**src/rtl/rd_wb_pipe_pkg.sv**
```systemverilog
// Shared opcode and write-back source encodings for the Rd write-back pipeline.
// Imported by the ID decoder and the stage pipe so both agree on the select codes.
package rd_wb_pipe_pkg;

  localparam int WB_SEL_W = 3;

  localparam logic [4:0] OPCODE_LOAD   = 5'b00000;
  localparam logic [4:0] OPCODE_OP_IMM = 5'b00100;
  localparam logic [4:0] OPCODE_AUIPC  = 5'b00101;
  localparam logic [4:0] OPCODE_OP     = 5'b01100;
  localparam logic [4:0] OPCODE_LUI    = 5'b01101;
  localparam logic [4:0] OPCODE_JALR   = 5'b11001;
  localparam logic [4:0] OPCODE_JAL    = 5'b11011;

  typedef enum logic [2:0] {
    WB_SEL_LINK  = 3'b000,
    WB_SEL_AUIPC = 3'b001,
    WB_SEL_LUI   = 3'b010,
    WB_SEL_ALU   = 3'b011,
    WB_SEL_MEM   = 3'b100,
    WB_SEL_NONE  = 3'b111
  } wb_sel_e;

  // Compressed jumps link to the next 16-bit parcel rather than the next word.
  function automatic int unsigned linkOffset(input logic isC);
    return isC ? 32'd2 : 32'd4;
  endfunction

endpackage

```
**src/rtl/rd_wb_pipe_sel_decode.sv**
```systemverilog
// Maps inst[6:2] to the write-back source select; purely combinational.
module rd_wb_pipe_sel_decode
  import rd_wb_pipe_pkg::*;
#(
  parameter int SEL_W = WB_SEL_W
) (
  input  logic [4:0]       opcode_i,
  output logic [SEL_W-1:0] sel_o
);

  always_comb begin
    sel_o = SEL_W'(WB_SEL_NONE);
    case (opcode_i)
      OPCODE_JAL, OPCODE_JALR: sel_o = SEL_W'(WB_SEL_LINK);
      OPCODE_AUIPC:            sel_o = SEL_W'(WB_SEL_AUIPC);
      OPCODE_LUI:              sel_o = SEL_W'(WB_SEL_LUI);
      OPCODE_OP, OPCODE_OP_IMM: sel_o = SEL_W'(WB_SEL_ALU);
      OPCODE_LOAD:             sel_o = SEL_W'(WB_SEL_MEM);
      default:                 sel_o = SEL_W'(WB_SEL_NONE);
    endcase
  end

endmodule

```
**src/rtl/rd_wb_pipe.sv**
```systemverilog
// Carries the decoded write-back source with rd/pc/imm through STAGES register slices
// and drives the register-file write port from the last (WB) slice.
module rd_wb_pipe
  import rd_wb_pipe_pkg::*;
#(
  parameter int XLEN   = 32,
  parameter int STAGES = 3,
  parameter int SEL_W  = WB_SEL_W
) (
  input  logic                  clk_i,
  input  logic                  rst_ni,
  input  logic                  id_valid_i,
  input  logic [4:0]            id_opcode_i,
  input  logic [4:0]            id_rd_i,
  input  logic                  id_is_c_i,
  input  logic [XLEN-1:0]       id_pc_i,
  input  logic [XLEN-1:0]       id_imm_i,
  input  logic                  stall_i,
  input  logic                  flush_i,
  input  logic [XLEN-1:0]       wb_alu_i,
  input  logic [XLEN-1:0]       mem_rdata_i,
  input  logic                  mem_rvalid_i,
  output logic                  rd_we_o,
  output logic [4:0]            rd_addr_o,
  output logic [XLEN-1:0]       rd_wdata_o,
  output logic                  wb_wait_o,
  output logic [STAGES-1:0]     stg_wr_o,
  output logic [5*STAGES-1:0]   stg_rd_o
);

  localparam int WB = STAGES - 1;

  logic [SEL_W-1:0]                idSel;
  logic                            idWr;
  logic [STAGES-1:0]               stgValid_q, stgValid_d;
  logic [STAGES-1:0]               stgWr_q;
  logic [STAGES-1:0]               stgIsC_q;
  logic [STAGES-1:0][SEL_W-1:0]    stgSel_q;
  logic [STAGES-1:0][4:0]          stgRd_q;
  logic [STAGES-1:0][XLEN-1:0]     stgPc_q;
  logic [STAGES-1:0][XLEN-1:0]     stgImm_q;
  logic                            advance;
  logic                            wbIsMem;
  logic [XLEN-1:0]                 wbData;

  rd_wb_pipe_sel_decode #(
    .SEL_W (SEL_W)
  ) u_sel_decode (
    .opcode_i (id_opcode_i),
    .sel_o    (idSel)
  );

  assign idWr = (idSel != SEL_W'(WB_SEL_NONE)) && (id_rd_i != 5'd0);

  assign wbIsMem   = stgValid_q[WB] && (stgSel_q[WB] == SEL_W'(WB_SEL_MEM));
  assign wb_wait_o = wbIsMem && !mem_rvalid_i;
  assign advance   = !stall_i && !wb_wait_o;

  assign rd_we_o = stgValid_q[WB] && stgWr_q[WB] && !stall_i && (!wbIsMem || mem_rvalid_i);

  // Flush kills everything younger than WB, whether the pipe moves or holds.
  always_comb begin
    stgValid_d = stgValid_q;
    if (advance) begin
      stgValid_d[0] = id_valid_i && !flush_i;
      for (int i = 1; i < STAGES; i++) begin
        stgValid_d[i] = stgValid_q[i-1] && !flush_i;
      end
    end else if (flush_i) begin
      for (int i = 0; i < STAGES - 1; i++) begin
        stgValid_d[i] = 1'b0;
      end
    end
  end

  always_ff @(posedge clk_i or negedge rst_ni) begin
    if (!rst_ni) begin
      stgValid_q <= '0;
      stgWr_q    <= '0;
      stgIsC_q   <= '0;
      stgSel_q   <= '0;
      stgRd_q    <= '0;
      stgPc_q    <= '0;
      stgImm_q   <= '0;
    end else begin
      stgValid_q <= stgValid_d;
      if (advance) begin
        stgWr_q[0]  <= idWr;
        stgIsC_q[0] <= id_is_c_i;
        stgSel_q[0] <= idSel;
        stgRd_q[0]  <= id_rd_i;
        stgPc_q[0]  <= id_pc_i;
        stgImm_q[0] <= id_imm_i;
        for (int i = 1; i < STAGES; i++) begin
          stgWr_q[i]  <= stgWr_q[i-1];
          stgIsC_q[i] <= stgIsC_q[i-1];
          stgSel_q[i] <= stgSel_q[i-1];
          stgRd_q[i]  <= stgRd_q[i-1];
          stgPc_q[i]  <= stgPc_q[i-1];
          stgImm_q[i] <= stgImm_q[i-1];
        end
      end
    end
  end

  always_comb begin
    wbData = '0;
    case (stgSel_q[WB])
      SEL_W'(WB_SEL_LINK):  wbData = stgPc_q[WB] + XLEN'(linkOffset(stgIsC_q[WB]));
      SEL_W'(WB_SEL_AUIPC): wbData = stgPc_q[WB] + stgImm_q[WB];
      SEL_W'(WB_SEL_LUI):   wbData = stgImm_q[WB];
      SEL_W'(WB_SEL_ALU):   wbData = wb_alu_i;
      SEL_W'(WB_SEL_MEM):   wbData = mem_rdata_i;
      default:              wbData = '0;
    endcase
  end

  assign rd_addr_o  = stgValid_q[WB] ? stgRd_q[WB] : 5'd0;
  assign rd_wdata_o = stgValid_q[WB] ? wbData : '0;
  assign stg_wr_o   = stgValid_q & stgWr_q;

  // Empty stages report rd as zero so the hazard unit never sees stale numbers.
  always_comb begin
    stg_rd_o = '0;
    for (int i = 0; i < STAGES; i++) begin
      if (stgValid_q[i]) begin
        stg_rd_o[5*i +: 5] = stgRd_q[i];
      end
    end
  end

endmodule
```
**config.mk**
```make
export PLATFORM = ihp-sg13g2
export DESIGN_NAME = rd_wb_pipe
export DESIGN_NICKNAME = d
export VERILOG_FILES = /design/src/rtl/rd_wb_pipe_pkg.sv /design/src/rtl/rd_wb_pipe_sel_decode.sv /design/src/rtl/rd_wb_pipe.sv
export SDC_FILE = /design/constraint.sdc
export NUM_CORES = 1
export LEC_CHECK = 0
export BUFFER_PORTS_ARGS = -buffer_cell sg13g2_buf_2
export CELL_PAD_IN_SITES_DETAIL_PLACEMENT = 0
export CELL_PAD_IN_SITES_GLOBAL_PLACEMENT = 1
export CORE_ASPECT_RATIO = 0.6
export CORE_UTILIZATION = 42
export DETAILED_ROUTE_END_ITERATION = 7
export GPL_ROUTABILITY_DRIVEN = 0
export PLACE_DENSITY = 0.85
export RECOVER_POWER = 100
export SLEW_MARGIN = 10
export SYNTH_ARGS = -nofsm -noshare
export SYNTH_HDL_FRONTEND = slang
export SYNTH_SLANG_ARGS = --single-unit
```
**constraint.sdc**
```tcl
create_clock -name clk_i -period 2.9 [get_ports clk_i]
set_input_delay 0.725 -clock clk_i [delete_from_list [all_inputs] [get_ports clk_i]]
set_output_delay 0.725 -clock clk_i [all_outputs]
set_load 0.03 [all_outputs]
```
**ihp-sg13g2_excerpts/config.mk**
```make
# Excerpt of ihp-sg13g2/config.mk
# A value set with ?= is a default, which the design's own settings replace.
export DONT_USE_CELLS += \
sg13g2_lgcp_1 \
sg13g2_sighold \
sg13g2_slgcp_1 \
sg13g2_dfrbp_2
export IO_PLACER_V ?= Metal2
export IO_PLACER_H ?= Metal3
export MIN_ROUTING_LAYER    ?= Metal2
export MAX_ROUTING_LAYER    ?= Metal5
```
**ihp-sg13g2_excerpts/tech.lef**
```lef
# Excerpt of ihp-sg13g2/lef/sg13g2_tech.lef
LAYER Metal1
  TYPE ROUTING ;
  DIRECTION HORIZONTAL ;
  PITCH 0.42 ;
  WIDTH 0.16 ;
END Metal1
LAYER Metal2
  TYPE ROUTING ;
  DIRECTION VERTICAL ;
  PITCH 0.48 ;
  WIDTH 0.20 ;
END Metal2
LAYER Metal3
  TYPE ROUTING ;
  DIRECTION HORIZONTAL ;
  PITCH 0.42 ;
  WIDTH 0.20 ;
END Metal3
LAYER Metal4
  TYPE ROUTING ;
  DIRECTION VERTICAL ;
  PITCH 0.48 ;
  WIDTH 0.20 ;
END Metal4
LAYER Metal5
  TYPE ROUTING ;
  DIRECTION HORIZONTAL ;
  PITCH 0.42 ;
  WIDTH 0.20 ;
END Metal5
# Excerpt of ihp-sg13g2/lef/sg13g2_stdcell.lef
SITE CoreSite
  CLASS CORE ;
  SIZE 0.48 BY 3.78 ;
END CoreSite
```
**ihp-sg13g2_excerpts/setRC.tcl**
```tcl
# Excerpt of ihp-sg13g2/setRC.tcl
# kohm/um and pF/um, for estimates until the routed wires are extracted.
set_layer_rc -layer Metal2 -resistance 2.53519E-03 -capacitance 1.69121E-04
set_layer_rc -layer Metal3 -resistance 1.54329E-03 -capacitance 1.82832E-04
set_layer_rc -layer Metal4 -resistance 6.31424E-04 -capacitance 1.66454E-04
set_layer_rc -layer Metal5 -resistance 6.84051E-04 -capacitance 8.57431E-05
set_wire_rc -signal -resistance 2.07259E-03 -capacitance 1.73072E-04
set_wire_rc -clock -resistance 2.48603E-03 -capacitance 1.44812E-04
```
**ihp-sg13g2_excerpts/cells.lib**
```liberty
/* Parts of the Liberty data used for synthesis and timing (excerpt, values as in the source).
   Cells: for some kinds of gate, the type with the most instances after synthesis (run 1). It also
   covers part of the worst setup path after synthesis (run 1). Delay tables are given for some arcs
   of that path, cut to the rows and columns near its slews and loads. Where several tables fit an
   arc's edges, the slowest sets its delay; tables that set no delay on this path are left out. The
   other tables are samples, cut to their first index points. Other cells, attributes and tables are
   omitted. */
/* ihp-sg13g2/lib/sg13g2_stdcell_typ_1p20V_25C.lib */
library (sg13g2_stdcell_typ_1p20V_25C) {
  delay_model : table_lookup;
  capacitive_load_unit (1,pf);
  leakage_power_unit : "1pW";
  time_unit : "1ns";
  voltage_unit : "1V";
  input_threshold_pct_fall : 50;
  input_threshold_pct_rise : 50;
  nom_temperature : 25;
  nom_voltage : 1.2;
  output_threshold_pct_fall : 50;
  output_threshold_pct_rise : 50;
  slew_lower_threshold_pct_fall : 20;
  slew_lower_threshold_pct_rise : 20;
  slew_upper_threshold_pct_fall : 80;
  slew_upper_threshold_pct_rise : 80;
  operating_conditions (sg13g2_stdcell_typ_1p20V_25C) {
    process : 1;
    temperature : 25;
    voltage : 1.2;
  }
  power_lut_template (POWER_7x7ds1) {
    variable_1 : input_transition_time;
    variable_2 : total_output_net_capacitance;
  }
  lu_table_template (TIMING_DELAY_7x7ds1) {
    variable_1 : input_net_transition;
    variable_2 : total_output_net_capacitance;
  }
  power_lut_template (passive_POWER_7x1ds1) {
    variable_1 : input_transition_time;
  }
  cell (sg13g2_a221oi_1) {
    area : 14.5152;
    pin (Y) {
      direction : "output";
      function : "!((A1*A2)+(B1*B2)+C1)";
      timing () {
        related_pin : "B1";
        timing_sense : negative_unate;
        timing_type : combinational;
        when : "(A1 * !A2 * B2 * !C1)";
        cell_rise (TIMING_DELAY_7x7ds1) {
          index_1 ("0.0186, 0.0966, 0.174");
          index_2 ("0.0234, 0.039");
          values ( \
            "0.296232, 0.433787", \
            "0.32595, 0.464102", \
            "0.351917, 0.490416" \
          );
        }
      }
    }
    pin (A1) {
      direction : "input";
      capacitance : 0.00296655;
      rise_capacitance : 0.00294125;
      fall_capacitance : 0.00299185;
    }
    pin (A2) {
      direction : "input";
      capacitance : 0.00300247;
      rise_capacitance : 0.00305076;
      fall_capacitance : 0.00295419;
    }
    pin (B1) {
      direction : "input";
      capacitance : 0.00292453;
      rise_capacitance : 0.00291621;
      fall_capacitance : 0.00293285;
    }
    pin (B2) {
      direction : "input";
      capacitance : 0.00302059;
      rise_capacitance : 0.00308525;
      fall_capacitance : 0.00295594;
    }
    pin (C1) {
      direction : "input";
      capacitance : 0.0028559;
      rise_capacitance : 0.00293337;
      fall_capacitance : 0.00277843;
    }
  }
  cell (sg13g2_and3_1) {
    area : 12.7008;
    pin (X) {
      direction : "output";
      function : "(A*B*C)";
      timing () {
        related_pin : "A";
        timing_sense : positive_unate;
        timing_type : combinational;
        cell_rise (TIMING_DELAY_7x7ds1) {
          index_1 ("0.0186, 0.0966, 0.174");
          index_2 ("0.001, 0.0234, 0.039");
          values ( \
            "0.0899004, 0.165508, 0.209471", \
            "0.1217, 0.197818, 0.242069", \
            "0.144849, 0.222502, 0.266775" \
          );
        }
      }
    }
    pin (A) {
      direction : "input";
      capacitance : 0.00253572;
      rise_capacitance : 0.0025286;
      fall_capacitance : 0.00254283;
    }
    pin (B) {
      direction : "input";
      capacitance : 0.00251441;
      rise_capacitance : 0.00255653;
      fall_capacitance : 0.00247229;
    }
    pin (C) {
      direction : "input";
      capacitance : 0.00252248;
      rise_capacitance : 0.00257661;
      fall_capacitance : 0.00246835;
    }
  }
  cell (sg13g2_buf_4) {
    area : 14.5152;
    pin (X) {
      direction : "output";
      function : "A";
      timing () {
        related_pin : "A";
        timing_sense : positive_unate;
        timing_type : combinational;
        cell_fall (TIMING_DELAY_7x7ds1) {
          index_1 ("0.0186, 0.0966, 0.174");
          index_2 ("0.001, 0.0936");
          values ( \
            "0.0624446, 0.126646", \
            "0.0998451, 0.165055", \
            "0.124525, 0.191821" \
          );
        }
      }
    }
    pin (A) {
      direction : "input";
      capacitance : 0.00370215;
      rise_capacitance : 0.0038592;
      fall_capacitance : 0.00354511;
    }
  }
  cell (sg13g2_dfrbpq_1) {
    area : 48.9888;
    cell_leakage_power : 510.516;
    pin (Q) {
      direction : "output";
      function : "IQ";
      timing () {
        related_pin : "CLK";
        timing_sense : non_unate;
        timing_type : rising_edge;
        cell_fall (TIMING_DELAY_7x7ds1) {
          index_1 ("0.0186, 0.0966, 0.174");
          index_2 ("0.001, 0.0234");
          values ( \
            "0.154285, 0.209118", \
            "0.191894, 0.246853", \
            "0.217177, 0.272107" \
          );
        }
      }
    }
    pin (CLK) {
      direction : "input";
      capacitance : 0.00276968;
      rise_capacitance : 0.00296935;
      fall_capacitance : 0.00253673;
      internal_power () {
        rise_power (passive_POWER_7x1ds1) {
          index_1 ("0.0186, 0.0966");
          values ( \
            "0.0110468, 0.0106605" \
          );
        }
      }
    }
    pin (D) {
      direction : "input";
      capacitance : 0.00141962;
      rise_capacitance : 0.00140953;
      fall_capacitance : 0.00142972;
    }
    pin (RESET_B) {
      direction : "input";
      capacitance : 0.00508666;
      rise_capacitance : 0.00509659;
      fall_capacitance : 0.00507838;
    }
    ff (IQ,IQN) {
      clear : "RESET_B'";
      clocked_on : "CLK";
      next_state : "D";
    }
  }
  cell (sg13g2_mux2_1) {
    area : 18.144;
    cell_leakage_power : 246.339;
    pin (X) {
      direction : "output";
      function : "(!S*A0)+(S*A1)";
      internal_power () {
        related_pin : "S";
        rise_power (POWER_7x7ds1) {
          index_1 ("0.0186, 0.0966, 0.174");
          index_2 ("0.001, 0.0234");
          values ( \
            "0.00907677, 0.00945737", \
            "0.00898543, 0.00934673", \
            "0.00895423, 0.00924473" \
          );
        }
      }
    }
    pin (A0) {
      direction : "input";
      capacitance : 0.00278055;
      rise_capacitance : 0.00282301;
      fall_capacitance : 0.00273808;
    }
    pin (A1) {
      direction : "input";
      capacitance : 0.00288461;
      rise_capacitance : 0.0029269;
      fall_capacitance : 0.00284232;
    }
    pin (S) {
      direction : "input";
      capacitance : 0.00505031;
      rise_capacitance : 0.00509659;
      fall_capacitance : 0.00500403;
    }
  }
  cell (sg13g2_nand2_1) {
    area : 7.2576;
    cell_leakage_power : 81.2456;
    pin (Y) {
      direction : "output";
      function : "!(A*B)";
    }
    pin (A) {
      direction : "input";
      capacitance : 0.00288593;
      rise_capacitance : 0.00292764;
      fall_capacitance : 0.00284422;
    }
    pin (B) {
      direction : "input";
      capacitance : 0.00297812;
      rise_capacitance : 0.00309603;
      fall_capacitance : 0.0028602;
    }
  }
  cell (sg13g2_nand3_1) {
    area : 9.072;
    pin (Y) {
      direction : "output";
      function : "!(A*B*C)";
      timing () {
        related_pin : "A";
        timing_sense : negative_unate;
        timing_type : combinational;
        cell_rise (TIMING_DELAY_7x7ds1) {
          index_1 ("0.0186, 0.0966, 0.174");
          index_2 ("0.001, 0.0234, 0.039");
          values ( \
            "0.0256186, 0.0893872, 0.132626", \
            "0.0492942, 0.132368, 0.176997", \
            "0.0610425, 0.166523, 0.216295" \
          );
        }
      }
    }
    pin (A) {
      direction : "input";
      capacitance : 0.00287977;
      rise_capacitance : 0.00291574;
      fall_capacitance : 0.0028438;
    }
    pin (B) {
      direction : "input";
      capacitance : 0.00300949;
      rise_capacitance : 0.00311491;
      fall_capacitance : 0.00290407;
    }
    pin (C) {
      direction : "input";
      capacitance : 0.00297917;
      rise_capacitance : 0.00310025;
      fall_capacitance : 0.00285809;
    }
  }
  cell (sg13g2_o21ai_1) {
    area : 9.072;
    pin (Y) {
      direction : "output";
      function : "!((A1+A2)*B1)";
      timing () {
        related_pin : "B1";
        timing_sense : negative_unate;
        timing_type : combinational;
        when : "(!A1 * A2)";
        cell_rise (TIMING_DELAY_7x7ds1) {
          index_1 ("0.0966, 0.174, 0.3294");
          index_2 ("0.001, 0.0234, 0.039");
          values ( \
            "0.049992, 0.147256, 0.200681", \
            "0.0625123, 0.18345, 0.241251", \
            "0.0802571, 0.241576, 0.311932" \
          );
        }
      }
    }
    pin (A1) {
      direction : "input";
      capacitance : 0.00337155;
      rise_capacitance : 0.00346418;
      fall_capacitance : 0.00327892;
    }
    pin (A2) {
      direction : "input";
      capacitance : 0.0033406;
      rise_capacitance : 0.00352754;
      fall_capacitance : 0.00315366;
    }
    pin (B1) {
      direction : "input";
      capacitance : 0.00320963;
      rise_capacitance : 0.00329962;
      fall_capacitance : 0.00311964;
    }
  }
}
```
Yosys cells after proc, flatten, opt, wreduce, memory -nomap -nowiden
Cells that the tools add are included.

Eq/ne operators: 11. Bitwise gates (word level): 1. Mux-type cells: 9. Add/subtract/negate cells: 2. Reductions and logical operators: 22.

Operators by type and width (number): case mux 32 bit (5 select lines) (1); adder 32 x 3 -> 32 bit (1); adder 32 bit (1); 2-to-1 mux 32 bit (1); 2-to-1 mux 5 bit (3); case mux 3 bit (5 select lines) (1); == test 5 x 3 -> 1 bit, second input constant (2); == test 5 x 4 -> 1 bit, second input constant (2); == test 5 bit, second input constant (2); logical AND 1 bit (10); == test 3 x 2 -> 1 bit, second input constant (2); zero test 1 bit (5); zero test 5 bit (1); nonzero test 5 bit (1); 2-to-1 mux 2 bit (2); OR reduction 2 bit (2); AND 3 bit (1); == test 3 x 1 -> 1 bit, second input constant (1); == test 3 bit, second input constant (1); zero test 3 bit (1); 2-to-1 mux 3 bit (1); inequality test 3 bit, second input constant (1); nonzero test 2 bit (1); logical OR 1 bit (1).

Register bits: 225. Bits of input ports: 145. Output and inout bits: 57.

Depth between registers and ports, before layout
Gate-level depths: netlist (run 1).

Depth in word-level cells: 6. Gate-level depth with buffers: 18. Gate-level depth less buffers: 14.

Modules after synthesis
From an unflattened synthesis (run 1), not the netlist that was laid out.

Cell total of the unflattened synthesis: 1183. Area, all modules: 21881.6 µm².

By module, submodules not included: rd_wb_pipe (times used 1, sequential area each 11022.5 µm², cells an instance 1173, area an instance 21783.6 µm²); rd_wb_pipe_sel_decode (times used 1, sequential area each 0.0 µm², cells an instance 10, area an instance 98.0 µm²).

Worst setup path before layout (run 1)
Ideal clock, no wire load.

Path kind: register -> output. From: register stgSel_q[7] (netlist bit). To: output rd_wdata_o[30]. Setup slack: -0.111 ns. Required time: 2.175 ns. Cell stages (with the launch flop): 17. Buffers on the path: 2. Arrival time: 2.286 ns. Path through: dfrbpq_1 nor2_2 nand2_2 buf_8 a221oi_1 a21o_2 nand4_1 buf_4 nand3_1 nand4_1 o21ai_1 and3_1 or2_2 a21o_1 a221oi_1 or2_1 a221oi_1.

Longest elaborated chain between the ends: 3. Elaborated cells on any way between the ends: 7. Classes of those cells: eq/ne (4); mux (2); reduce/logical (1).

Ends and longest elaborated chain: from (decl) (line rd_wb_pipe.sv:38) `logic [STAGES-1:0][SEL_W-1:0] stgSel_q;`; from (signal, indexed assignment) (line rd_wb_pipe.sv:97) `stgSel_q[i] <= stgSel_q[i-1];`; == test 3 bit (tied with other cells) (line rd_wb_pipe.sv:108) `case (stgSel_q[WB])`; case mux 32 bit (5 select lines) (*) (line rd_wb_pipe.sv:108); 2-to-1 mux 32 bit (*) (line rd_wb_pipe.sv:119) `assign rd_wdata_o = stgValid_q[WB] ? wbData : '0;`; to (decl) (line rd_wb_pipe.sv:25) `output logic [XLEN-1:0] rd_wdata_o,`.

Mark *: on every way between the ends. The rest lies on a longest branch, timed or not.

Final worst setup path (run 1)
From: register stgSel_q[8] (netlist bit). To: output rd_wdata_o[31].

The elaborated chain is that of the path after synthesis.

The excerpt's cells in the synthesized netlist (run 1)
Cells by type: dfrbpq_1 (number 225, area 11022.5 µm²); mux2_1 (number 220, area 3991.7 µm²); nand2_1 (number 114, area 827.4 µm²); o21ai_1 (number 112, area 1016.1 µm²); nand3_1 (number 27, area 244.9 µm²); a221oi_1 (number 8, area 116.1 µm²); buf_4 (number 5, area 72.6 µm²); and3_1 (number 4, area 50.8 µm²); other types (27) (number 507, area 4788.2 µm²); all cells (number 1222, area 22130.2 µm²).

Slew, load and delay along the worst setup path after synthesis (run 1)
Ideal clock, no wire load.

Path kind: register -> output. Launch clock arrival: 0.0000 ns.

Arcs: dfrbpq_1 (timing arc CLK to Q, edge in and out rise to fall, input slew 0.0000 ns, fanout 5, load capacitance 0.0157 pF, cell delay 0.1813 ns); nor2_2 (timing arc B to Y, edge in and out fall to rise, input slew 0.0567 ns, fanout 6, load capacitance 0.0266 pF, cell delay 0.1252 ns); nand2_2 (timing arc B to Y, edge in and out rise to fall, input slew 0.1288 ns, fanout 1, load capacitance 0.0084 pF, cell delay 0.0824 ns); buf_8 (timing arc A to X, edge in and out fall to fall, input slew 0.0490 ns, fanout 9, load capacitance 0.0293 pF, cell delay 0.0876 ns); a221oi_1 (timing arc A2 to Y, edge in and out fall to rise, input slew 0.0275 ns, fanout 3, load capacitance 0.0091 pF, cell delay 0.1946 ns); a21o_2 (timing arc A2 to X, edge in and out rise to rise, input slew 0.1830 ns, fanout 2, load capacitance 0.0060 pF, cell delay 0.1607 ns); nand4_1 (timing arc B to Y, edge in and out rise to fall, input slew 0.0348 ns, fanout 1, load capacitance 0.0036 pF, cell delay 0.0970 ns); buf_4 (timing arc A to X, edge in and out fall to fall, input slew 0.0960 ns, fanout 6, load capacitance 0.0177 pF, cell delay 0.1114 ns); nand3_1 (timing arc A to Y, edge in and out fall to rise, input slew 0.0310 ns, fanout 2, load capacitance 0.0062 pF, cell delay 0.0450 ns); nand4_1 (timing arc C to Y, edge in and out rise to fall, input slew 0.0518 ns, fanout 3, load capacitance 0.0120 pF, cell delay 0.1780 ns); o21ai_1 (timing arc B1 to Y, edge in and out fall to rise, input slew 0.1717 ns, fanout 4, load capacitance 0.0117 pF, cell delay 0.1195 ns); and3_1 (timing arc A to X, edge in and out rise to rise, input slew 0.1513 ns, fanout 2, load capacitance 0.0059 pF, cell delay 0.1550 ns); or2_2 (timing arc A to X, edge in and out rise to rise, input slew 0.0463 ns, fanout 3, load capacitance 0.0116 pF, cell delay 0.0979 ns); a21o_1 (timing arc A2 to X, edge in and out rise to rise, input slew 0.0384 ns, fanout 1, load capacitance 0.0029 pF, cell delay 0.0992 ns); a221oi_1 (timing arc B1 to Y, edge in and out rise to fall, input slew 0.0284 ns, fanout 2, load capacitance 0.0054 pF, cell delay 0.0686 ns); or2_1 (timing arc A to X, edge in and out fall to fall, input slew 0.0870 ns, fanout 1, load capacitance 0.0029 pF, cell delay 0.1241 ns); a221oi_1 (timing arc B1 to Y, edge in and out fall to rise, input slew 0.0285 ns, fanout 1, load capacitance 0.0300 pF, cell delay 0.3582 ns).

Arrival time: 2.2856 ns. Required time: 2.1750 ns. Setup slack: -0.1106 ns.

==> results of run 1 <==
-- logic make-up (layout without fill, tap and decap cells) --
kind of cell              count (synthesis)  count (layout)  synth area share (%)
and+or+nand+nor                         319             319                  12.2
muxes                                   220             220                  18.0
buffers and inverters                   152             596                  5.18
DFF                                     225             225                  49.8
xor gates and xnor gates                 55              55                  3.61
AOI/OAI and AO/OA                       251             251                  11.1
-- cells in the final DEF, fill, tap and decap left out, types with 8 or more instances in the layout --
master and count:
nor2_1 38, or2_1 12, mux2_1 220, and2_1 44, xnor2_1 41, dfrbpq_1 222, nand2_2 21, nand2b_1 8
buf_2 187, a21oi_1 34, a21oi_2 35, xor2_1 14, a221oi_1 8, buf_1 298, nor2b_1 15, o21ai_1 112
nand2_1 94, nor3_1 15, inv_1 36, a21o_1 13, nand4_1 12, buf_8 29, nand3_1 27, a22oi_1 48
buf_16 42
-- critical path: cells and delay by family, from the launching register on --
family	cells	cell delay, ns
and+or+nand+nor	7	0.91
AOI/OAI and AO/OA	7	0.73
buffers and inverters	6	0.70
DFF	1	0.19
-- state kept, by name, indices dropped and copies added (netlist names) --
signal      flops
stgIsC_q        3
stgWr_q         3
stgRd_q        15
stgImm_q       96
stgValid_q      3
stgPc_q        96
stgSel_q        9
-- report_power, final --
group / switching, mW / internal (mW) / total [mW]
Clock: 0.973 / 2.11 / 3.08
Combinational: 0.744 / 0.715 / 1.46
Sequential: 0.230 / 4.68 / 4.91
Total: 1.95 / 7.51 / 9.45
-- repair_timing --
action,in CTS,in global routing
endpoints found under the setup margin,24,28
setup buffers,42,24
pin swaps,69,83
cloned,0,0
gates resized for setup,69,80
-- cells in the mapped netlist (14+ instances only) --
cell type / number
nand3_1: 27
a22oi_1: 48
buf_1: 95
nor2b_1: 17
mux2_1: 220
xor2_1: 14
nor2_1: 42
a21oi_1: 68
and2_1: 46
nand2_1: 114
xnor2_1: 41
inv_1: 36
o21ai_1: 112
nor3_1: 19
dfrbpq_1: 225
-- final timing paths --
path,endpoint,cells past startpoint,slack (ns),start
setup / recovery,rd_wdata_o[31],20,-0.60,stgSel_q[8]$_DFFE_PN0P_
hold / removal,stgImm_q[73]$_DFFE_PN0P_,2,0.29,stgImm_q[41]$_DFFE_PN0P_
setup reg to reg,stgImm_q[94]$_DFFE_PN0P_,9,0.57,stgSel_q[6]$_DFFE_PN0P_
hold reg to reg,stgImm_q[73]$_DFFE_PN0P_,2,0.29,stgImm_q[41]$_DFFE_PN0P_
max in group asynchronous,stgImm_q[28]$_DFFE_PN0P_,5,1.10,rst_ni
min in group asynchronous,stgImm_q[17]$_DFFE_PN0P_,2,0.97,rst_ni
-- area by class of cell --
type	count	area [µm²]
Clock buffer	42	1910
Sequential cell	225	11000
Multi-Input combinational cell	845	10300
Clock inverter	1	5.44
Fill cell	2777	23400
Inverter	36	198
Timing Repair Buffer	517	4590
-- layer usage --
metal | routed length, µm | vias to the layer above | global-route usage, %
Metal4 | 1370 | 2 | 0.147
Metal5 | 12 | - | 0
Metal2 | 25600 | 4730 | 21.5
Metal1 | - | 5308 | -
Metal3 | 23400 | 236 | 15.6
-- stage by stage --
stage	total power, mW	worst slack (ns)	hold WS, ns
2_1_floorplan	5.78	-0.0763	0.262
3_3_place_gp	6.25	-0.228	0.273
3_5_place_dp	6.29	-0.321	0.276
4_1_cts	9.43	-0.547	0.286
5_1_grt	9.76	-0.805	0.297
6_report	9.45	-0.605	0.285
==> results by group, run 1 <==
Timing
  • Slew of the pin with the lowest slew margin: ~0.36 ns
  • RSZ-0062 raised after global routing: true
  • F_max: approximately 290 MHz
  • Tcrit/Tclk final: 121%
  • Max-fanout violation count: 0
  • Total Neg Setup Slack: -7.42 ns
  • Fin. Hold Viols: 0
  • Layout Skew: 0.00603 ns
  • Final setup viols: 23
  • Final WS setup: -0.605 ns
  • Worst slew margin: 85.7%
  • Pins Over Slew Limit: 0
  • Post-layout minimum cycle time: ~3.5 ns

Route
  • Starting DRC count in detailed routing: 545
  • Wirelength, routed: a little over 50,000 µm
  • Wirelength per Cell: 30.2 µm
  • Drt pass-1 iters: 5
  • Vias per cell: 6.17
  • Via count: 10,300
  • Drt drc: 0
  • Post-DRT Antenna Nets: 0

Setup path
  • Critical Path Fanout Max: 4
  • Crit path required time: about 2.2 ns
  • Worst path max stage delay: 0.19 ns
  • Crit path kind: reg -> out
  • CP cell instances: or2_2, buf_2, o21ai_1, buf_1, a21oi_2, o21ai_1, nand4_1, buf_4, nand3_1, nand4_1, buf_2, o21ai_1, nand4_1, nand4_1, buf_1, a21o_1, a22oi_1, o21ai_1, nand3_1, buf_2
  • Kind of end point of the critical path: output port
  • WP data arrival: 2.78 ns
  • Critical Path Start Type: flip-flop
  • Slowest CP cell: dfrbpq_2

Run
  • Max_cap viols: 0

Global route
  • Global-route wire length before repair: 76,100 µm
  • Initial antenna violation count: 0
  • Pin count of the biggest net entering global routing: 9
  • Grt total ovfl: 0
  • GRT Util Overall: 9.14%
  • Vias in the first global route: 10,800

Hold path
  • Hold crit path type: reg -> reg

Yosys
  • Synth Net Count: approximately 1,400
  • Synth Flop Type: dfrbpq_1
  • Register area share after synthesis: 49.8%
  • Top cell type's share of synthesized area: between 40 and 50%
  • Cell accounting for the most synthesized area: dfrbpq_1
  • Synth Warn #: 1
  • Synth area leaders: dfrbpq_1, mux2_1, o21ai_1
  • Unique masters post-synth: 35
  • Syn Inst Count: 1,222
  • Avg Cell Area, Syn: 18.1 µm²
  • Synthesized area: 22,100 µm²
  • Seq cells post-synth: 225

Cells and area
  • Antenna Cells: 0
  • Final Core Density: 54.5%
  • Fraction of layout cells with a size suffix above 1: between 20% and 30%
  • Final std cells w/o fill: approximately 1,700
  • Final Cell Area: 28,000 µm²
  • Area Growth Syn to Fin: 26.5%
  • Final nets: between 1,500 and 2,000

Clock tree
  • Clock buffer depth: 3
  • Total CTS buffers: 38
  • Clock-pin slew on the worst setup and hold paths: 0.03 ns
  • Clock sink total: 225
  • CTS tree: done
  • Clock root cell: buf_16
  • H-tree levels: 3
  • Hold-fix buffer count after cts: 0
  • Clock latency on the worst-skew pair: 0.26 ns

Die
  • Top Ports: 202
  • Die H: 213 µm
  • Tap Count: 0
  • Total core area: 51,400 µm²
  • Die area: 70,500 µm²
  • Initial Util: a little over two fifths
  • Row cnt: 46
  • Die width: 331 µm

Status
  • Failing checks: setup timing
  • Status: finished, violations left

Placed design
  • Placed cell count: approximately 1,600
  • IO Port Bufs: 201
  • DPL Wire Length: 39,800 µm
  • Placed instance area: 25,100 µm²

Power and ir drop
  • IR drop worst, VDD: around 6 mV
  • Leakage: 1670 nW
  • Pwr/cell area: 338 nW/µm²
Note: power is estimated with default switching activity, not from simulation.
==> inputs of run 2 (changes only) <==
--- a/config.mk
+++ b/config.mk
@@ -5,14 +5,15 @@
 export SDC_FILE = /design/constraint.sdc
 export NUM_CORES = 1
 export LEC_CHECK = 0
-export BUFFER_PORTS_ARGS = -buffer_cell sg13g2_buf_2
+export ABC_AREA = 1
 export CELL_PAD_IN_SITES_DETAIL_PLACEMENT = 0
 export CELL_PAD_IN_SITES_GLOBAL_PLACEMENT = 1
 export CORE_ASPECT_RATIO = 0.6
-export CORE_UTILIZATION = 42
+export CORE_UTILIZATION = 44
 export DETAILED_ROUTE_END_ITERATION = 7
+export DONT_BUFFER_PORTS = 1
 export GPL_ROUTABILITY_DRIVEN = 0
-export PLACE_DENSITY = 0.85
+export PLACE_DENSITY = 0.84
 export RECOVER_POWER = 100
 export SLEW_MARGIN = 10
 export SYNTH_ARGS = -nofsm -noshare
==> constraint.sdc (replaced) <==
create_clock -name clk_i -period 2.9 [get_ports clk_i]
set_input_delay 0.725 -clock clk_i [delete_from_list [all_inputs] [get_ports clk_i]]
set_output_delay 0.725 -clock clk_i [all_outputs]
set_load 0.02 [all_outputs]
==> run 2 against run 1 <==
The flow still finishes with violations (setup timing). Cell count is 12% lower. Sequential share of layout area is 7.7 points higher. Final area decreased by 16%.
==> results by group, run 2 <==
Placed design
  • IO Port Bufs: 0 (was 201)
  • DPL Wire Length: 32,000 µm (was 39,800 µm)

Setup path
  • Critical Path Start Type: flip-flop (unchanged)
  • CP most frequent cell: nand2_2
  • Critical Path Fanout Max: 3 (was 4)
  • WP data arrival: 3.35 ns (was 2.78 ns)
  • Slowest CP cell: dfrbpq_2 (unchanged)
  • Crit path required time: 2.17 ns (about the same)
  • Worst path max stage delay: 0.18 ns (was 0.19 ns)
  • Kind of end point of the critical path: output port (unchanged)
  • Crit path kind: reg -> out (unchanged)

Yosys
  • Avg Cell Area, Syn: 16.2 µm² (was 18.1 µm²)
  • Seq cells post-synth: 225 (unchanged)
  • List of most frequent post-synthesis cells: dfrbpq_1, nand2_1, inv_1, o21ai_1, a21oi_1 (was dfrbpq_1, mux2_1, nand2_1, o21ai_1, buf_1)
  • Synth area leaders: dfrbpq_1, nand2_1, mux2_1 (was dfrbpq_1, mux2_1, o21ai_1)
  • Top cell type's share of synthesized area: 55.7% (was 49.8%)
  • Synth Warn #: 1 (unchanged)
  • Cell accounting for the most synthesized area: dfrbpq_1 (unchanged)
  • Syn Inst Count: 1,220 (was 1,222)
  • Unique masters post-synth: 26 (was 35)
  • Synth Flop Type: dfrbpq_1 (unchanged)
  • Most numerous cell in the Yosys netlist: dfrbpq_1 (unchanged)
  • Register area share after synthesis: 55.7% (was 49.8%)
  • Synth Net Count: 1,365 (was 1,367)
  • Synthesized area: 19,800 µm² (was 22,100 µm²)

Power and ir drop
  • Clock share of power: 33.5% (was 32.6%)
  • Comb pwr share: 10.7% (was 15.4%)
  • Pwr/cell area: 360 nW/µm² (was 338 nW/µm²)
  • Internal: 6.84 mW (was 7.51 mW)
  • Switching power: 1.59 mW (was 1.95 mW)
  • Design Power: 8.43 mW (was 9.45 mW)
  • Leakage: 1470 nW (was 1670 nW)
  • IR drop worst, VDD: 7.61 mV (was 6.04 mV)
  • Switching share of power: 18.8% (was 20.6%)
  • Sequential fraction of design power: 55.9% (was 52.0%)

Cells and area
  • Commonest non-fill, non-tap cell in the layout: buf_1 (unchanged)
  • Antenna Cells: 0 (unchanged)
  • Fraction of layout cells with a size suffix above 1: 9.57% (was 20.3%)
  • Biggest regs: stgImm_q: 96 flops, stgPc_q: 96 flops, stgRd_q: 15 flops (unchanged)
  • Final Core Density: 52.7% (was 54.5%)
  • Most frequent cells in the layout: buf_1, dfrbpq_1, inv_1 (was buf_1, dfrbpq_1, mux2_1)
  • Area Growth Syn to Fin: 18.3% (was 26.5%)
  • Final nets: 1,615 (was 1,808)

Route
  • Post-DRT Antenna Nets: 0 (unchanged)
  • Drt drc: 0 (unchanged)
  • Wirelength, routed: 42,900 µm (was 50,400 µm)
  • Starting DRC count in detailed routing: 463 (was 545)
  • Metal4 WL: 941 µm (was 1370 µm)
  • Wirelength per Cell: 29.1 µm (was 30.2 µm)
  • Vias per cell: 6.06 (was 6.17)
  • Drt pass-1 iters: 5 (unchanged)
  • Via count: 8,922 (was 10,300)
  • Metal2 Wirelength: 22,800 µm (was 25,600 µm)
  • DR WL Metal3: 19,200 µm (was 23,400 µm)

Global route
  • Global-route wire length before repair: 64,900 µm (was 76,100 µm)
  • Initial antenna violation count: 0 (unchanged)
  • Vias in the first global route: 9,245 (was 10,800)
  • GRT Util Overall: 9.11% (was 9.14%)
  • Pin count of the biggest net entering global routing: 226 (was 9)
  • Grt total ovfl: 0 (unchanged)

Run
  • Max_cap viols: 0 (unchanged)

Timing
  • RSZ-0062 raised after global routing: true (unchanged)
  • F_max: 246 MHz (was 285 MHz)
  • Worst slew margin: 84.1% (was 85.7%)
  • Final setup viols: 25 (was 23)
  • Max-fanout violation count: 0 (unchanged)
  • Slew of the pin with the lowest slew margin: 0.399 ns (was 0.359 ns)
  • Post-layout minimum cycle time: 4.07 ns (was 3.50 ns)
  • Total Neg Setup Slack: -18.19 ns (was -7.42 ns)
  • Tcrit/Tclk final: 140% (was 121%)
  • Layout Skew: 0.0109 ns (was 0.00603 ns)
  • Fin. Hold Viols: 0 (unchanged)
  • Pins Over Slew Limit: 0 (unchanged)
  • Final WS setup: -1.17 ns (was -0.605 ns)

Die
  • Row cnt: 43 (was 46)
  • Die width: 309 µm (was 331 µm)
  • Die H: 199 µm (was 213 µm)
  • Total core area: 44,400 µm² (was 51,400 µm²)
  • Tap Count: 0 (unchanged)
  • Die area: 61,500 µm² (was 70,500 µm²)
  • Initial Util: 44.6% (was 43.0%)
  • Top Ports: 202 (unchanged)

Clock tree
  • H-tree levels: 3 (unchanged)
  • Clock buffer depth: 3 (unchanged)
  • Clock-pin slew on the worst setup and hold paths: 0.03 ns (about the same)
  • Total CTS buffers: 38 (unchanged)
  • Clock sink total: 225 (unchanged)
  • Clock root cell: buf_8 (was buf_16)
  • CTS tree: done (unchanged)
  • Hold-fix buffer count after cts: 0 (unchanged)
  • Clock latency on the worst-skew pair: 0.30 ns (was 0.26 ns)

Status
  • Failing checks: setup timing (unchanged)
  • Status: finished, violations left (unchanged)

Hold path
  • Hold crit path type: reg -> reg (unchanged)
run 2: cell families after synthesis:
group | synth area share [%]
AOI/OAI and AO/OA | 14.4
and+or+nand+nor | 16.3
buffers and inverters | 6.83
muxes | 6.14
DFF | 55.7
xor gates and xnor gates | 0.660
run 2: final timing paths:
check / startpoint / to / slack (ns) / cells after the start
min in group asynchronous: rst_ni / stgImm_q[25]$_DFFE_PN0P_ / 0.55 / 0
max reg2reg: stgSel_q[8]$_DFFE_PN0P_ / stgPc_q[45]$_DFFE_PN0P_ / 0.81 / 13
min: stgSel_q[5]$_DFFE_PN0P_ / stgSel_q[8]$_DFFE_PN0P_ / 0.28 / 2
min reg2reg: stgSel_q[5]$_DFFE_PN0P_ / stgSel_q[8]$_DFFE_PN0P_ / 0.28 / 2
max: stgSel_q[7]$_DFFE_PN0P_ / rd_wdata_o[28] / -1.17 / 35
max in group asynchronous: rst_ni / stgImm_q[13]$_DFFE_PN0P_ / 2.16 / 0
run 2: metal layers:
| metal | global-route usage, % | part of all wire [%] |
|---|---|---|
| Metal3 | 15.0 | 45 |
| Metal5 | 0 | 0 |
| Metal4 | 0.0419 | 2.2 |
| Metal2 | 22.1 | 53 |
run 2: repair_timing:
action / 4_1_cts / 5_1_grt
setup endpoints to repair: 23 / 25
pin swaps: 13 / 27
setup buffers: 85 / 17
hold endpoints to repair: 0 / 0
resized for setup: 11 / 38
run 2: cell type report:
type | count | area, µm²
Clock buffer | 42 | 1710
Clock inverter | 1 | 5.44
Fill cell | 2427 | 21000
Inverter | 154 | 846
Multi-Input combinational cell | 771 | 7620
Sequential cell | 225 | 11000
Timing Repair Buffer | 280 | 2200
run 2: power groups by stage:
stage	logic (mW)	registers (mW)	clock network, mW
floorplan	0.567	4.69	0
global placement	0.794	4.73	0
detailed placement	0.818	4.74	0
CTS	0.872	4.71	2.85
global route	1.01	4.74	2.96
finish	0.899	4.71	2.82
run 2: worst max-delay path, delay by kind of cell (launching register included):
family	cells	cell delay [ns]
AOI/OAI and AO/OA	5	0.52
buffers and inverters	3	0.23
and+or+nand+nor	27	2.11
DFF	1	0.18
run 2: stage by stage:
step	area, µm²	setup WS, ns	cells	hold WS [ns]
floorplan	19900	-0.410	1220	0.268
global placement	21000	-0.632	1362	0.277
detailed placement	21000	-0.749	1362	0.280
CTS	23300	-0.986	1486	0.287
global route	23400	-1.52	1473	0.303
finish	23400	-1.17	1473	0.284
==> inputs of run 3 (changes only) <==
==> constraint.sdc (replaced) <==
create_clock -name clk_i -period 3.5 [get_ports clk_i]
set_input_delay 0.875 -clock clk_i [delete_from_list [all_inputs] [get_ports clk_i]]
set_output_delay 0.875 -clock clk_i [all_outputs]
set_load 0.02 [all_outputs]
==> run 3 against run 2 <==
The flow still finishes with violations (setup timing). Critical path depth down 2. Flip-flop and latch count unchanged. Utilization down 0.64 points. Clock skew down 0.0044 ns. Worst hold slack worse by 0.0044 ns. Combinational power down 19%. Non-clock buffer count down 29. Critical path type unchanged. Via count down 0.20%. Clock power down 17%. Clock-buffer cell count unchanged. Global-route usage down 0.093 points.
==> results by group, run 3 (same netlist as run 2, synthesis figures left out) <==
Status
  • Status: finished, violations left (unchanged)
  • Failing checks: setup timing (unchanged)

Cells and area
  • Final std cells w/o fill: 1,444 (was 1,473)
  • Area Growth Syn to Fin: 16.8% (was 18.3%)
  • Fraction of layout cells with a size suffix above 1: 9.35% (was 9.57%)
  • Commonest non-fill, non-tap cell in the layout: dfrbpq_1 (was buf_1)
  • Fillcell total: 2,427 (unchanged)
  • Biggest regs: stgImm_q: 96 flops, stgPc_q: 96 flops, stgRd_q: 15 flops (unchanged)
  • Most frequent cells in the layout: dfrbpq_1, buf_1, nand2_1 (was buf_1, dfrbpq_1, inv_1)
  • Final Core Density: 52.1% (was 52.7%)
  • Final Cell Area: 23,100 µm² (was 23,400 µm²)
  • Final nets: 1,586 (was 1,615)
  • Antenna Cells: 0 (unchanged)

Global route
  • Vias in the first global route: 9,243 (was 9,245)
  • Grt total ovfl: 0 (unchanged)
  • Initial antenna violation count: 0 (unchanged)
  • Metal3 Use GR: 15.6% (was 15.0%)
  • Global-route wire length before repair: 64,600 µm (was 64,900 µm)
  • Top Usage Layer GRT: Metal2 (unchanged)
  • Metal2 Usage GRT: 20.3% (was 22.1%)
  • GRT Util Overall: 9.01% (was 9.11%)
  • Pin count of the biggest net entering global routing: 226 (unchanged)
  • Metal4 Usage GRT: 0.454% (was 0.0419%)

Setup path
  • WP data arrival: 3.18 ns (was 3.35 ns)
  • Kind of end point of the critical path: output port (unchanged)
  • CP most frequent cell: buf_1 (was nand2_2)
  • Worst path max stage delay: 0.19 ns (was 0.18 ns)
  • Crit path kind: reg -> out (unchanged)
  • Critical Path Fanout Max: 4 (was 3)
  • Slowest CP cell: dfrbpq_2 (unchanged)
  • Crit path required time: 2.62 ns (was 2.17 ns)
  • Critical Path Start Type: flip-flop (unchanged)

Run
  • Max_cap viols: 0 (unchanged)

Timing
  • Worst slew margin: 72.4% (was 84.1%)
  • RSZ-0062 raised after global routing: true (unchanged)
  • Final setup viols: 18 (was 25)
  • Pins Over Slew Limit: 0 (unchanged)
  • Post-layout minimum cycle time: 4.06 ns
  • Layout Skew: 0.00655 ns (was 0.0109 ns)
  • Final WS setup: -0.560 ns (was -1.17 ns)
  • Tcrit/Tclk final: 116%
  • Fin. Hold Viols: 0 (unchanged)
  • Slew of the pin with the lowest slew margin: 0.692 ns (was 0.399 ns)
  • Final hold slack: 0.279 ns (was 0.284 ns)
  • Max-fanout violation count: 0 (unchanged)
  • F_max: 246 MHz

Route
  • Via count: 8,904 (was 8,922)
  • Wirelength per Cell: 29.7 µm (was 29.1 µm)
  • Drt drc: 0 (unchanged)
  • Drt pass-1 iters: 5 (unchanged)
  • Post-DRT Antenna Nets: 0 (unchanged)
  • Vias per cell: 6.17 (was 6.06)
  • Starting DRC count in detailed routing: 392 (was 463)
  • Wirelength, routed: 42,900 µm (about the same)

Clock tree
  • CTS tree: done (unchanged)
  • Hold-fix buffer count after cts: 0 (unchanged)
  • H-tree levels: 3 (unchanged)
  • Clock latency on the worst-skew pair: 0.30 ns (about the same)
  • Clock-pin slew on the worst setup and hold paths: 0.03 ns (about the same)
  • Clock sink total: 225 (unchanged)
  • Clock root cell: buf_8 (unchanged)
  • Total CTS buffers: 38 (unchanged)
  • Clock buffer depth: 3 (unchanged)

Placed design
  • IO Port Bufs: 0 (unchanged)
  • Placed instance area: 20,500 µm² (was 21,000 µm²)
  • Placed cell count: 1,304 (was 1,362)
  • DPL Wire Length: 30,800 µm (was 32,000 µm)

Die
  • Die area: 61,500 µm² (unchanged)
  • Die H: 199 µm (unchanged)
  • Initial Util: 44.6% (unchanged)
  • Total core area: 44,400 µm² (unchanged)
  • Die width: 309 µm (unchanged)
  • Row cnt: 43 (unchanged)
  • Top Ports: 202 (unchanged)
  • Tap Count: 0 (unchanged)

Hold path
  • Hold crit path type: reg -> reg (unchanged)

Power and ir drop
  • Leakage: 1490 nW (was 1470 nW)
  • IR drop worst, VDD: 5.62 mV (was 7.61 mV)
  • Pwr/cell area: 302 nW/µm² (was 360 nW/µm²)
  • Design Power: 6.98 mW (was 8.43 mW)
-- run 3: cell types whose count changed in the layout (fill, tap and decap cells not counted), moves of 8 or more --
cell     before  now
buf_2        22   35
a21oi_1     101  114
buf_1       248  205
nand2_2      36   28
a21oi_2      22    9
nand2_1     151  159
-- run 3: final timing paths --
path / startpoint / end / slack [ns] / depth (start not counted)
worst max-delay path: stgSel_q[8]$_DFFE_PN0P_ / rd_wdata_o[9] / -0.56 / 33
worst min-delay path: stgPc_q[61]$_DFFE_PN0P_ / stgPc_q[93]$_DFFE_PN0P_ / 0.28 / 2
worst max register to register: stgSel_q[8]$_DFFE_PN0P_ / stgImm_q[11]$_DFFE_PN0P_ / 0.84 / 14
worst min register to register: stgPc_q[61]$_DFFE_PN0P_ / stgPc_q[93]$_DFFE_PN0P_ / 0.28 / 2
max in group asynchronous: rst_ni / stgPc_q[40]$_DFFE_PN0P_ / 2.60 / 0
min in group asynchronous: rst_ni / stgImm_q[25]$_DFFE_PN0P_ / 0.70 / 0
-- run 3: timing repair --
action                                  4_1_cts  5_1_grt
gates resized for setup                      19       33
setup buffers                               131       19
pin swaps                                    12       22
endpoints found under the setup margin       14       24
-- run 3: final cells by class --
type	count	area (µm²)	area share, %
Clock buffer	42	1710	7.39
Clock inverter	1	5.44	0.0235
Inverter	154	846	3.66
Multi-Input combinational cell	771	7530	32.6
Sequential cell	225	11000	47.7
Timing Repair Buffer	251	2010	8.69
-- run 3: power by group --
part	internal (mW)	switching [mW]
clock network	1.56	0.786
logic	0.300	0.430
registers	3.80	0.100
-- run 3: stage by stage --
step / setup slack [ns] / TNS (ns)
after global placement: -0.0595 / -0.112
after global routing: -0.897 / -12.75
after detailed placement: -0.162 / -0.622
final: -0.560 / -6.82
after CTS: -0.418 / -5.12
after floorplan: 0.0223 / 0
-- run 3: critical path: cells and delay by family (launching register included) --
family	cells	cell delay, ns
buf+inv	18	1.24
simple gates	11	1.00
xor+xnor	1	0.13
flops	1	0.19
compound gates	3	0.31
-- run 3: per-layer routing --
metal	routed length, µm	vias up
Metal1	-	4647
Metal2	20900	4020
Metal3	20100	222
Metal4	1620	15
Metal5	289	-
